$ cat src/rtl/seg7_scan_driver.sv
// Time-multiplexed, double-buffered driver for an N-digit common-anode seven-segment display.
// Define SEG7_HEX_EN to decode codes 10..15 as hex glyphs; otherwise those codes are blank.
module seg7_scan_driver #(
  parameter int unsigned NUM_DIGITS = 4,
  parameter int unsigned SCAN_DIV   = 50000
) (
  input  logic                      iCLK,
  input  logic                      iRST,
  input  logic [4*NUM_DIGITS-1:0]   iDIGITS,
  input  logic                      iLOAD,
  input  logic                      iBLANK_LZ,
  output logic [6:0]                oSEG7,
  output logic [NUM_DIGITS-1:0]     oDIG_SEL,
  output logic                      oFRAME
);

  localparam int unsigned CNT_W  = $clog2(SCAN_DIV);
  localparam int unsigned IDX_W  = (NUM_DIGITS > 1) ? $clog2(NUM_DIGITS) : 1;
  localparam int unsigned DATA_W = 4 * NUM_DIGITS;

  localparam logic [CNT_W-1:0] TICK_VAL = CNT_W'(SCAN_DIV - 1);
  localparam logic [IDX_W-1:0] LAST_IDX = IDX_W'(NUM_DIGITS - 1);
  localparam logic [6:0]       SEG_OFF  = 7'b1111111;

  logic [CNT_W-1:0]      prescaler;
  logic [IDX_W-1:0]      idx;
  logic [DATA_W-1:0]     pending;
  logic [DATA_W-1:0]     display;
  logic                  wrapDly;
  logic                  tick;
  logic                  wrap;
  logic [3:0]            code;
  logic [NUM_DIGITS-1:0] zeroFrom;
  logic                  blankDigit;
  logic [6:0]            segNext;
  logic [NUM_DIGITS-1:0] selNext;

  function automatic logic [6:0] decodeSeg(input logic [3:0] c);
    logic [6:0] s;
    s = SEG_OFF;
    case (c)
      4'd0:    s = 7'b1000000;
      4'd1:    s = 7'b1111001;
      4'd2:    s = 7'b0100100;
      4'd3:    s = 7'b0110000;
      4'd4:    s = 7'b0011001;
      4'd5:    s = 7'b0010010;
      4'd6:    s = 7'b0000010;
      4'd7:    s = 7'b1111000;
      4'd8:    s = 7'b0000000;
      4'd9:    s = 7'b0010000;
`ifdef SEG7_HEX_EN
      4'd10:   s = 7'b0001000;
      4'd11:   s = 7'b0000011;
      4'd12:   s = 7'b1000110;
      4'd13:   s = 7'b0100001;
      4'd14:   s = 7'b0000110;
      4'd15:   s = 7'b0001110;
`endif
      default: s = SEG_OFF;
    endcase
    return s;
  endfunction

  assign tick = (prescaler == TICK_VAL);
  assign wrap = tick && (idx == LAST_IDX);

  // Digit dwell prescaler
  always_ff @(posedge iCLK) begin
    if (iRST)      prescaler <= '0;
    else if (tick) prescaler <= '0;
    else           prescaler <= prescaler + CNT_W'(1);
  end

  always_ff @(posedge iCLK) begin
    if (iRST)      idx <= '0;
    else if (tick) idx <= (idx == LAST_IDX) ? '0 : idx + IDX_W'(1);
  end

  // Double buffer: a load on the wrap cycle bypasses straight to the display
  always_ff @(posedge iCLK) begin
    if (iRST) begin
      pending <= '0;
      display <= '0;
    end else begin
      if (iLOAD) pending <= iDIGITS;
      if (wrap)  display <= iLOAD ? iDIGITS : pending;
    end
  end

  // zeroFrom[i] is set when nibble i and every nibble above it are zero
  always_comb begin
    zeroFrom = '0;
    zeroFrom[NUM_DIGITS-1] = (display[DATA_W-1 -: 4] == 4'd0);
    for (int i = NUM_DIGITS - 2; i >= 0; i--) begin
      zeroFrom[i] = zeroFrom[i+1] && (display[4*i +: 4] == 4'd0);
    end
  end

  always_comb begin
    code       = display[{idx, 2'b00} +: 4];
    blankDigit = iBLANK_LZ && (idx != '0) && zeroFrom[idx];
    segNext    = blankDigit ? SEG_OFF : decodeSeg(code);
    selNext    = ~(NUM_DIGITS'(1) << idx);
  end

  // Frame pulse is delayed twice so it coincides with digit 0 on the pins
  always_ff @(posedge iCLK) begin
    if (iRST) begin
      oSEG7    <= SEG_OFF;
      oDIG_SEL <= '1;
      wrapDly  <= 1'b0;
      oFRAME   <= 1'b0;
    end else begin
      oSEG7    <= segNext;
      oDIG_SEL <= selNext;
      wrapDly  <= wrap;
      oFRAME   <= wrapDly;
    end
  end

endmodule

$ cat config.mk
export PLATFORM = asap7
export DESIGN_NAME = seg7_scan_driver
export DESIGN_NICKNAME = d
export VERILOG_FILES = /design/src/rtl/seg7_scan_driver.sv
export SDC_FILE = /design/constraint.sdc
export NUM_CORES = 1
export LEC_CHECK = 0
export BUFFER_PORTS_ARGS = -buffer_cell BUFx4_ASAP7_75t_R
export CORE_UTILIZATION = 25
export CORNER = BC
export CTS_CLUSTER_DIAMETER = 40
export CTS_CLUSTER_SIZE = 20
export DETAILED_ROUTE_END_ITERATION = 8
export PLACE_DENSITY = 0.5
export SYNTH_ARGS = -nofsm -noshare
export SYNTH_HDL_FRONTEND = slang
export SYNTH_SLANG_ARGS = --single-unit
$ cat constraint.sdc
# times in ps, capacitances in fF
create_clock -name iCLK -period 260 [get_ports iCLK]
set_clock_uncertainty 20 [all_clocks]
set_input_delay 52 -clock iCLK [delete_from_list [all_inputs] [get_ports iCLK]]
set_output_delay 52 -clock iCLK [all_outputs]
set_load 2 [all_outputs]
Word level (Yosys, flattened, before mapping)
Memories as Yosys holds them, arrays and structs flattened. A register that Yosys moved wholly into a read port is not among the register bits.
Cells that the tools add are included.
- bits in latches: 0
- memory bits (read-only): 112
- output and inout port bits: 12
- input port bits: 20
- RAM bits: 0
- bits in registers: 56
- memories: 1
- memory list (memory ; depth ; bits a word ; read ports ; clocked after memory_dff ; wr ports ; RTL line ; text):
    (name not given) ; 16 ; 7 ; 1 ; 1 ; 0 ; 41 ; case (c)
- bitwise gates (word level): 1
- magnitude comparators: 1
- equal/unequal tests: 2
- $mul: 0
- $add $sub $neg: 2
- div/mod/pow operators: 0
- muxes and demuxes: 4
- shift-type cells: 2
- reductions and logical operators: 13
- operators by type and width (kind ; count):
    $add 16x1->16 const B ; 1
    $eq 16x16->1 const B ; 1
    $logic_not 4->1 ; 4
    $mux 16 ; 1
    $shiftx 16x5->4 ; 1
    $logic_and 1x1->1 ; 6
    $not 4->4 ; 1
    $reduce_or 2->1 ; 2
    $shl 1x2->4 const A ; 1
    $lt 2x3->1 const B ; 1
    $add 2x1->2 const B ; 1
    $bmux 1 s2 ; 1
    $eq 2x2->1 const B ; 1
    $mux 2 ; 1
    $reduce_bool 2->1 ; 1
    $mux 1 ; 1

Depth between registers and ports, before layout
Gate-level depths: netlist of the first run.
- depth in word-level cells: 8
- depth in mapped cells: 7

Least setup slack after synthesis of the first run
No wires, ideal clock.
- kind: register to register
- from: reg prescaler[0]
- to: reg prescaler[13]
- cell stages (with the launch flop): 7
- buffers on the path: 1
- required time: 225.0 ps
- slack: 39.4 ps
- arrival time: 185.6 ps
- cell sequence: DFFHQNx1 OR4x1 BUFx6f OR3x2 OR3x2 XOR2x2 AND2x2
- longest elaborated chain between the ends: 2
- RTL lines (item ; RTL line ; text):
    start, declared ; 25 ; logic [CNT_W-1:0] prescaler;
    start signal, assigned ; 72 ; else prescaler <= prescaler + CNT_W'(1);
    branches (longest 2 deep; another with $add 16x1->16) ; -- ;
Parallel ways; which one is timed is not known.
A chain may end at the register's enable or synchronous reset.

Worst setup path in the final report of the first run
- from: reg prescaler[5]
- to: reg display[6]
- longest elaborated chain between the ends: 2
- RTL lines (item ; RTL line ; text):
    $eq 16x16->1 ; 65 ; assign tick = (prescaler == TICK_VAL);
    $logic_and 1x1->1 ; 66 ; assign wrap = tick && (idx == LAST_IDX);
    end signal, assigned ; 87 ; if (wrap) display <= iLOAD ? iDIGITS : pending;
    end, declared ; 28 ; logic [DATA_W-1:0] display;
No other way between the ends.

==> flow_summary_export.csv, run 1 <==
group,metric,value,unit
global_routing,grt_pass1_vias,2310,
floorplan,initial_core_util,0.258,
yosys,yosysSeqAreaShare,0.433,
clock_network,clock-sinks,63,
drt,drt_first_pass_iters,3,
min_path,hold_path.class,"in2reg",
pwr,p_leak,0.0300,µW
drt,routedWlPerCell,1.63,µm
sta,relSlewSlack,0.749,
yosys,synth_top_flop_cell,"DFFHQNx1",
yosys,syn-num-nets,319,
pwr,vdd.ir_drop.worst,3.88,mV
sta,rsz0062_at_grt,"false",
placed_design,dp_hpwl,497,µm
floorplan,dieWidth,15.0,µm
sta,hold_viol,0,
finish,antenna_cells,0,
sta,fin_crit,223,ps
finish,final-seq-area,18.4,µm²
drt,initialDrtViolationCount,76,
critical_path,setup.worst_path.class,"reg2reg",
placed_design,portBuffers,31,
critical_path,crit_path_end_kind,"register",
clock_network,clock-root-buffer,"BUFx4",
finish,fillerInstances,724,
sta,min_period_over_period,0.858,
drt,wirelength,675,µm
yosys,netlist_top_cells_count,"63 x DFFHQNx1, 32 x AOI21x1, 31 x NAND2x1",
sta,setup_violations,0,
yosys,yosysUniqueCellTypes,36,
drt,via_per_inst,5.99,
finish,multiInputGateArea,20.5,µm²
drt,vias,2487,
floorplan,core_area,164,µm²
drt,drt-m2-wl,338,µm
clock_network,post-cts-setup-buffer-count,0,
sta,fmax,4.48,GHz
finish,area_growth,14.1,%
yosys,synthCells,299,
sta,maxSlewViolCount,0,
floorplan,dieArea,226,µm²
clock_network,clk_latency,46,ps
clock_network,cts_htree_levels,3,
critical_path,cp_data_arrival_time,247,ps
yosys,synth_area,42.4,µm²
clock_network,cts_resized,0,
clock_network,cts_tree,"done",
sta,finalSetupTns,0,ps
yosys,synth_most_common_cell,"DFFHQNx1",
run_status,outcome,"complete, no violations",
sta,worst_pin_slew,80.2,ps
floorplan,num_rows,47,
placed_design,place_congestion,0.508,
yosys,synth_area_leaders,"DFFHQNx1 43%, AOI21x1 8.8%, NAND2x1 6.4%",
clock_network,max-clock-path-buffers,2,
finish,final_core_util,0.294,
yosys,yosysWarnings,1,
drt,final_antenna_net_count,0,
floorplan,die_y,15.0,µm
floorplan,io_pins,32,
critical_path,path_max_fanout,23,
pwr,powerDensity,15400,nW/µm²
yosys,synth_top_area_frac,0.433,
yosys,avgSynthCellArea,0.142,µm²
clock_network,numCtsBuffers,9,
drt,drc,0,
global_routing,grt_pass1_wl,1130,µm
yosys,yosysTopAreaCell,"DFFHQNx1",
pwr,power,747,µW
critical_path,reg2reg_slack,37,ps
sta,hold_slack,10.6,ps
drt,m4_length,49,µm
clock_network,postCtsHoldBufs,1,
yosys,async_reset_ff_frac,0,
critical_path,worst_setup_path_start_kind,"register",
drt,wl_m3,263,µm
global_routing,grt.overflow.total,0,
critical_path,critPathRequiredTime,284,ps
flow_run,cap_violations,0,
finish,layout-drive-gt1-share,0.333,
global_routing,grt_max_degree,41,
clock_network,clk_pin_slew_worst_paths,16,ps
global_routing,grtUsageTotal,0.0391,
finish,layout.nets,336,
yosys,ys_ff_latch,63,
area by class of cell:
cell class	count	area share
Clock buffer	15	0.0389
Inverter	19	0.0181
Timing Repair Buffer	39	0.0820
Sequential cell	63	0.380
Multi-Input combinational cell	184	0.423
Clock inverter	1	0.00151
Tap cell	94	0.0566
worst max-delay path: stages (launching register included):
cell and delay [ps]:
DFFHQNx1 49, NAND2x1 8, OR5x1 35, OR5x1 48, BUFx6f 28, AOI21x1 15
AOI21x1 8
report_power, final:
group          internal [µW]  switching, µW
Combinational           30.8           25.9
Sequential               373           5.38
Clock                    180            131
Total                    584            162
logic make-up (layout without fill, tap and decap cells):
logic type | count (synthesis) | count (layout) | share of synthesized area
AOI/OAI and AO/OA | 87 | 87 | 0.263
xor gates and xnor gates | 5 | 5 | 0.0193
buffers and inverters | 52 | 74 | 0.0836
DFF | 63 | 63 | 0.433
and+or+nand+nor | 92 | 92 | 0.201
path summary, 6_finish.rpt:
kind / from / end / depth (start not counted)
setup / recovery: prescaler[5] / display[6] / 6
hold / removal: iRST / oFRAME / 3
setup reg to reg: prescaler[5] / display[6] / 6
hold reg to reg: wrapDly / oFRAME / 1
flip-flops by register name, indices dropped and copies added (netlist names):
signal / count
oSEG7: 7
prescaler: 16
idx: 2
oDIG_SEL: 4
display: 16
oFRAME: 1
pending: 16
wrapDly: 1
placed cells by master, fill, tap and decap left out, types with 6 or more instances in the layout:
cell type  synthesis  layout
AND2x2            11      11
AOI21x1           32      32
BUFx4              0      40
OAI21x1            6       6
OA211x2           18      18
AO21x1            10      10
NAND2x1           31      31
OR3x1              9       9
AO211x2            6       6
AND3x1            15      15
AOI211x1           6       6
INVx1             18      18
DFFHQNx1          63      63
metal layers:
metal  vias to the layer above  share of wire  GRT usage
M5                           0          0.034     0.0176
M1                        1062              -          -
M3                          70           0.39     0.0588
M7                           -              0          0
M4                          13          0.073     0.0209
M2                        1342           0.50     0.0978
M6                           0              0          0
through the flow:
stage                     cell area [µm²]  setup WS, ps  std cells
after floorplan                      42.4          39.4        299
after global placement               46.4          37.1        398
after detailed placement             46.4          36.3        398
after CTS                            48.4          37.6        415
after global routing                 48.4          30.1        415
final                                48.4          36.9        415
No activity file was read; power rests on OpenSTA's default activity.
==> run 2: changes to the inputs <==
CORE_UTILIZATION = 29   (was 25)
PLACE_DENSITY = 0.55   (was 0.5)
==> run 2 against run 1 <==
- clock power shrank 8.4%
- final cell count shrank 1.9%
- sequential share of layout area grew 0.39 points
- utilization grew 4.1 points
- critical path depth shrank 1
- register-to-register slack gained 5 ps
- non-clock buffer count shrank 1
- sequential cell count is the same
- total power shrank 3.5%
- clock-buffer cell count shrank 2
- critical endpoint is now prescaler[13]
==> flow_summary_export.csv, run 2 (synthesis results as in run 1) <==
group,metric,value,unit
placed_design,dp_hpwl,463,µm
finish,layout_common_cells,"63 x DFFHQNx1, 40 x BUFx4, 32 x AOI21x1",
sta,worst_pin_slew,76.8,ps
sta,relSlewSlack,0.760,
floorplan,num_rows,44,
clock_network,post-cts-setup-buffer-count,0,
global_routing,use_m3,0.0630,
finish,final-seq-area,18.4,µm²
floorplan,io_pins,32,
clock_network,cts_htree_levels,3,
drt,wirelength,646,µm
critical_path,path_max_fanout,11,
sta,min_period_over_period,0.839,
finish,layout-drive-gt1-share,0.329,
min_path,holdPathEnd,"oFRAME",
clock_network,postCtsHoldBufs,1,
floorplan,initial_core_util,0.296,
global_routing,grt_max_degree,41,
sta,fmax,4.58,GHz
sta,hold_viol,0,
placed_design,portBuffers,31,
drt,drt_first_pass_iters,3,
min_path,hold_path.class,"in2reg",
drt,via_per_inst,5.93,
finish,layout.nets,335,
floorplan,dieWidth,14.1,µm
drt,final_antenna_net_count,0,
global_routing,grtUsagem4,0.0190,
pwr,vdd.ir_drop.worst,2.36,mV
critical_path,worst_setup_path_start_kind,"register",
floorplan,dieArea,199,µm²
critical_path,critPathRequiredTime,284,ps
clock_network,cts_resized,0,
global_routing,grt_pass1_vias,2272,
critical_path,r2r-start,"prescaler[0]",
critical_path,ff2ff_path_depth,5,
critical_path,rr_endpoint,"prescaler[13]",
sta,fin_crit,218,ps
sta,setup_violations,0,
drt,routedWlPerCell,1.59,µm
placed_design,dpl_cell_area,46.1,µm²
drt,drc,0,
critical_path,reg2reg_slack,42,ps
pwr,powerDensity,15000,nW/µm²
min_path,min_from,"iRST",
finish,largestRegisters,"display x16, pending x16, prescaler x16",
global_routing,grtUsageTotal,0.0436,
global_routing,busiest_layer,"M2",
finish,stdcell_area,47.9,µm²
critical_path,setup.worst_path.class,"reg2reg",
global_routing,grt.overflow.total,0,
clock_network,max-clock-path-buffers,2,
clock_network,cts_tree,"done",
finish,antenna_cells,0,
finish,multiInputGateArea,20.5,µm²
sta,rsz0062_at_grt,"false",
floorplan,die_y,14.1,µm
sta,finalSetupTns,0,ps
flow_run,cap_violations,0,
finish,area_growth,13.0,%
clock_network,clk_latency,46,ps
min_path,min_path_cells,3,
run_status,outcome,"complete, no violations",
global_routing,grt_util_m2,0.110,
finish,fillerInstances,667,
clock_network,clock-sinks,63,
finish,final_core_util,0.335,
global_routing,grt_pass1_wl,1080,µm
pwr,p_leak,0.0296,µW
pwr,power,721,µW
drt,vias,2415,
drt,initialDrtViolationCount,73,
clock_network,clock-root-buffer,"BUFx4",
finish,final_common_cell,"DFFHQNx1",
critical_path,cp_data_arrival_time,242,ps
clock_network,numCtsBuffers,9,
clock_network,clk_pin_slew_worst_paths,15,ps
critical_path,crit_path_end_kind,"register",
placed_design,place_congestion,0.550,
floorplan,core_area,143,µm²
sta,maxSlewViolCount,0,
run 2: metrics by stage:
stage,setup WS (ps),hold WS (ps),instances
3_5_place_dp,41.6,12.9,391
2_1_floorplan,39.4,12.4,299
6_report,41.8,11.4,407
4_1_cts,42.7,9.63,407
3_3_place_gp,42.0,13.1,391
5_1_grt,35.8,7.86,407
run 2: how the worst max path moves through the flow:
| stage | start | end | slack (ps) | depth (start not counted) |
|---|---|---|---|---|
| after floorplan | prescaler[0] | prescaler[13] | 39 | 6 |
| after CTS | prescaler[0] | prescaler[13] | 43 | 5 |
| after detailed placement | idx[0] | oSEG7[3] | 42 | 6 |
| after global routing | prescaler[0] | prescaler[13] | 36 | 5 |
| final | prescaler[0] | prescaler[13] | 42 | 5 |
| after global placement | idx[0] | oSEG7[6] | 42 | 6 |
run 2: report_power, final:
part / leakage (µW) / total, µW / switching [µW] / internal (µW)
logic: 0.0182 / 56.6 / 25.8 / 30.8
clock network: 0.00137 / 285 / 134 / 152
registers: 0.0100 / 378 / 5.33 / 373
run 2: final cells by class:
cell class | instances | area share
repair buffers | 38 | 0.0810
flip-flops and latches | 63 | 0.384
well taps | 88 | 0.0536
multi-input cells | 184 | 0.428
inverters | 19 | 0.0183
clock inverters | 2 | 0.00304
clock buffers | 13 | 0.0329
run 2: routing by layer:
layer  vias up  routed length (µm)
M7           -                   0
M2        1247                 316
M5           0                  27
M1        1060                   -
M3          90                 245
M4          18                  55
M6           0                   0
run 2: worst max-delay path, stage by stage, from the launching register on:
cell,delay (ps)
DFFHQNx1,49
OR4x1,36
BUFx3,21
OR3x1,35
AND2x2,31
AND2x2,21
==> run 3: changes to the inputs <==
ABC_AREA = 1   (was not set)
clock period = 230 ps   (was 260 ps; I/O delays follow)
==> run 3 against run 2 <==
- sequential power grew 13%
- global-route usage grew 0.20 points
- maximum frequency grew 2.9%
- wire length grew 14%
- register-to-register slack lost 24 ps
- largest cell class unchanged
- largest power group unchanged
- highest routed layer unchanged
==> flow_summary_export.csv, run 3 <==
group,metric,value,unit
critical_path,crit_path_end_kind,"register",
clock_network,clk_pin_slew_worst_paths,16,ps
yosys,syn-num-nets,396,
floorplan,num_rows,47,
yosys,synth_area,48.0,µm²
finish,layout_common_cells,"66 x NOR2x1, 63 x DFFHQNx1, 62 x INVx1",
floorplan,initial_core_util,0.296,
drt,wl_m3,330,µm
clock_network,numCtsBuffers,9,
yosys,avgSynthCellArea,0.128,µm²
global_routing,grt_max_degree,33,
critical_path,reg2reg_slack,18,ps
drt,final_antenna_net_count,0,
yosys,async_reset_ff_frac,0,
sta,worst_slack,18.0,ps
yosys,yosysSeqAreaShare,0.383,
critical_path,path_max_fanout,11,
yosys,synth_top_area_frac,0.383,
global_routing,grt_pass1_vias,2753,
sta,setup_violations,0,
sta,fmax,4.72,GHz
global_routing,grtUsageTotal,0.0456,
drt,wirelength,739,µm
global_routing,grt_pass1_wl,1280,µm
sta,maxSlewViolCount,0,
critical_path,cp_data_arrival_time,230,ps
pwr,vdd.ir_drop.worst,3.00,mV
placed_design,place_congestion,0.516,
run_status,outcome,"complete, no violations",
pwr,intPower,658,µW
pwr,p_seq_frac,0.501,
sta,finalSetupTns,0,ps
drt,routedWlPerCell,1.43,µm
sta,worst_pin_slew,57.2,ps
sta,min_period_over_period,0.922,
drt,drc,0,
sta,relSlewSlack,0.821,
pwr,p_leak,0.0345,µW
clock_network,cts_htree_levels,3,
drt,drt_first_pass_iters,2,
critical_path,worst_setup_path_start_kind,"register",
floorplan,core_area,162,µm²
yosys,yosysTopAreaCell,"DFFHQNx1",
critical_path,setup.worst_path.class,"reg2reg",
yosys,yosysUniqueCellTypes,26,
placed_design,pre_cts_slack,16.2,ps
drt,drt-m2-wl,336,µm
yosys,synth_most_common_cell,"NOR2x1",
min_path,min_path_cells,2,
critical_path,rr_endpoint,"prescaler[12]",
finish,antenna_cells,0,
sta,hold_slack,4.08,ps
drt,vias,2753,
critical_path,critPathRequiredTime,248,ps
min_path,hold_path.class,"in2reg",
placed_design,dpl_cell_area,53.6,µm²
critical_path,r2r-start,"prescaler[11]",
clock_network,clock-sinks,63,
placed_design,dp_hpwl,569,µm
floorplan,dieArea,221,µm²
yosys,netlist_top_cells_count,"66 x NOR2x1, 63 x DFFHQNx1, 62 x INVx1",
pwr,switching_share,0.226,
yosys,yosysWarnings,1,
placed_design,portBuffers,31,
yosys,ys_ff_latch,63,
floorplan,dieWidth,14.9,µm
clock_network,cts_resized,0,
global_routing,grt.overflow.total,0,
clock_network,max-clock-path-buffers,2,
pwr,switchingPower,192,µW
clock_network,cts_tree,"done",
yosys,synthCells,376,
finish,largestRegisters,"display x16, pending x16, prescaler x16",
min_path,min_from,"iRST",
finish,layout.nets,436,
finish,stdcell_area,55.5,µm²
clock_network,postCtsHoldBufs,0,
clock_network,clock-root-buffer,"BUFx4",
drt,initialDrtViolationCount,41,
clock_network,post-cts-setup-buffer-count,0,
sta,hold_viol,0,
finish,layout-drive-gt1-share,0.247,
pwr,p_clk_frac,0.416,
drt,via_per_inst,5.35,
pwr,powerDensity,15300,nW/µm²
flow_run,cap_violations,0,
floorplan,io_pins,32,
drt,m4_length,54,µm
pwr,p_comb_frac,0.083,
finish,area_growth,15.6,%
yosys,synth_area_leaders,"DFFHQNx1 38%, NOR2x1 12%, AOI21x1 10%",
critical_path,ff2ff_path_depth,9,
sta,rsz0062_at_grt,"false",
sta,fin_crit,212,ps
floorplan,die_y,14.9,µm
clock_network,clk_latency,47,ps
finish,final_common_cell,"NOR2x1",
yosys,synth_top_flop_cell,"DFFHQNx1",
min_path,holdPathEnd,"pending[11]",
-- run 3: final cells by class --
cell class	instances	area, µm²
fillers	790	107
multi-input cells	234	25.2
flip-flops and latches	63	18.4
repair buffers	41	4.21
inverters	67	3.06
well taps	94	2.74
clock buffers	15	1.88
clock inverters	1	0.0729
-- run 3: per-layer routing --
metal | share of wire | track usage | vias up
M6 | 0 | 0 | 0
M7 | 0 | 0 | -
M4 | 0.073 | 0.0250 | 17
M5 | 0.023 | 0.0154 | 0
M1 | - | - | 1237
M3 | 0.45 | 0.0807 | 72
M2 | 0.45 | 0.103 | 1427
-- run 3: how the worst max path moves through the flow --
| stage | to | slack, ps | startpoint |
|---|---|---|---|
| floorplan | prescaler[8] | 21 | prescaler[6] |
| global placement | oSEG7[5] | 18 | idx[0] |
| detailed placement | prescaler[15] | 16 | prescaler[11] |
| CTS | prescaler[12] | 17 | prescaler[11] |
| global route | oSEG7[6] | 8 | idx[0] |
| finish | prescaler[12] | 18 | prescaler[11] |
-- run 3: power groups by stage --
stage / logic [µW] / registers (µW) / clock network [µW]
2_1_floorplan: 50.0 / 439 / 0
3_3_place_gp: 70.7 / 439 / 0
3_5_place_dp: 71.2 / 439 / 0
4_1_cts: 71.3 / 426 / 362
5_1_grt: 74.3 / 426 / 377
6_report: 70.3 / 426 / 354
-- run 3: logic make-up after synthesis --
kind of cell,after synthesis,synth area share
xor gates and xnor gates,5,0.0167
DFF,63,0.383
buffers and inverters,79,0.0929
and+or+nand+nor,146,0.318
AOI/OAI and AO/OA,82,0.187
adders and majority gates,1,0.00273
-- run 3: critical path, stage by stage, from the launching register on --
cell	delay (ps)
DFFHQNx1	49
INVx3	13
NOR2x2	10
NAND2x2	11
NOR2x2	13
NAND2x2	11
NOR2x2	15
NOR2x2	26
INVx2	18
AOI21x1	12
-- run 3: stage by stage --
stage	utilization	total power (µW)	std cells
after global routing	0.342	877	515
after floorplan	-	489	376
after global placement	0.330	510	499
final	0.342	850	515
after detailed placement	0.330	511	499
after CTS	0.342	859	515
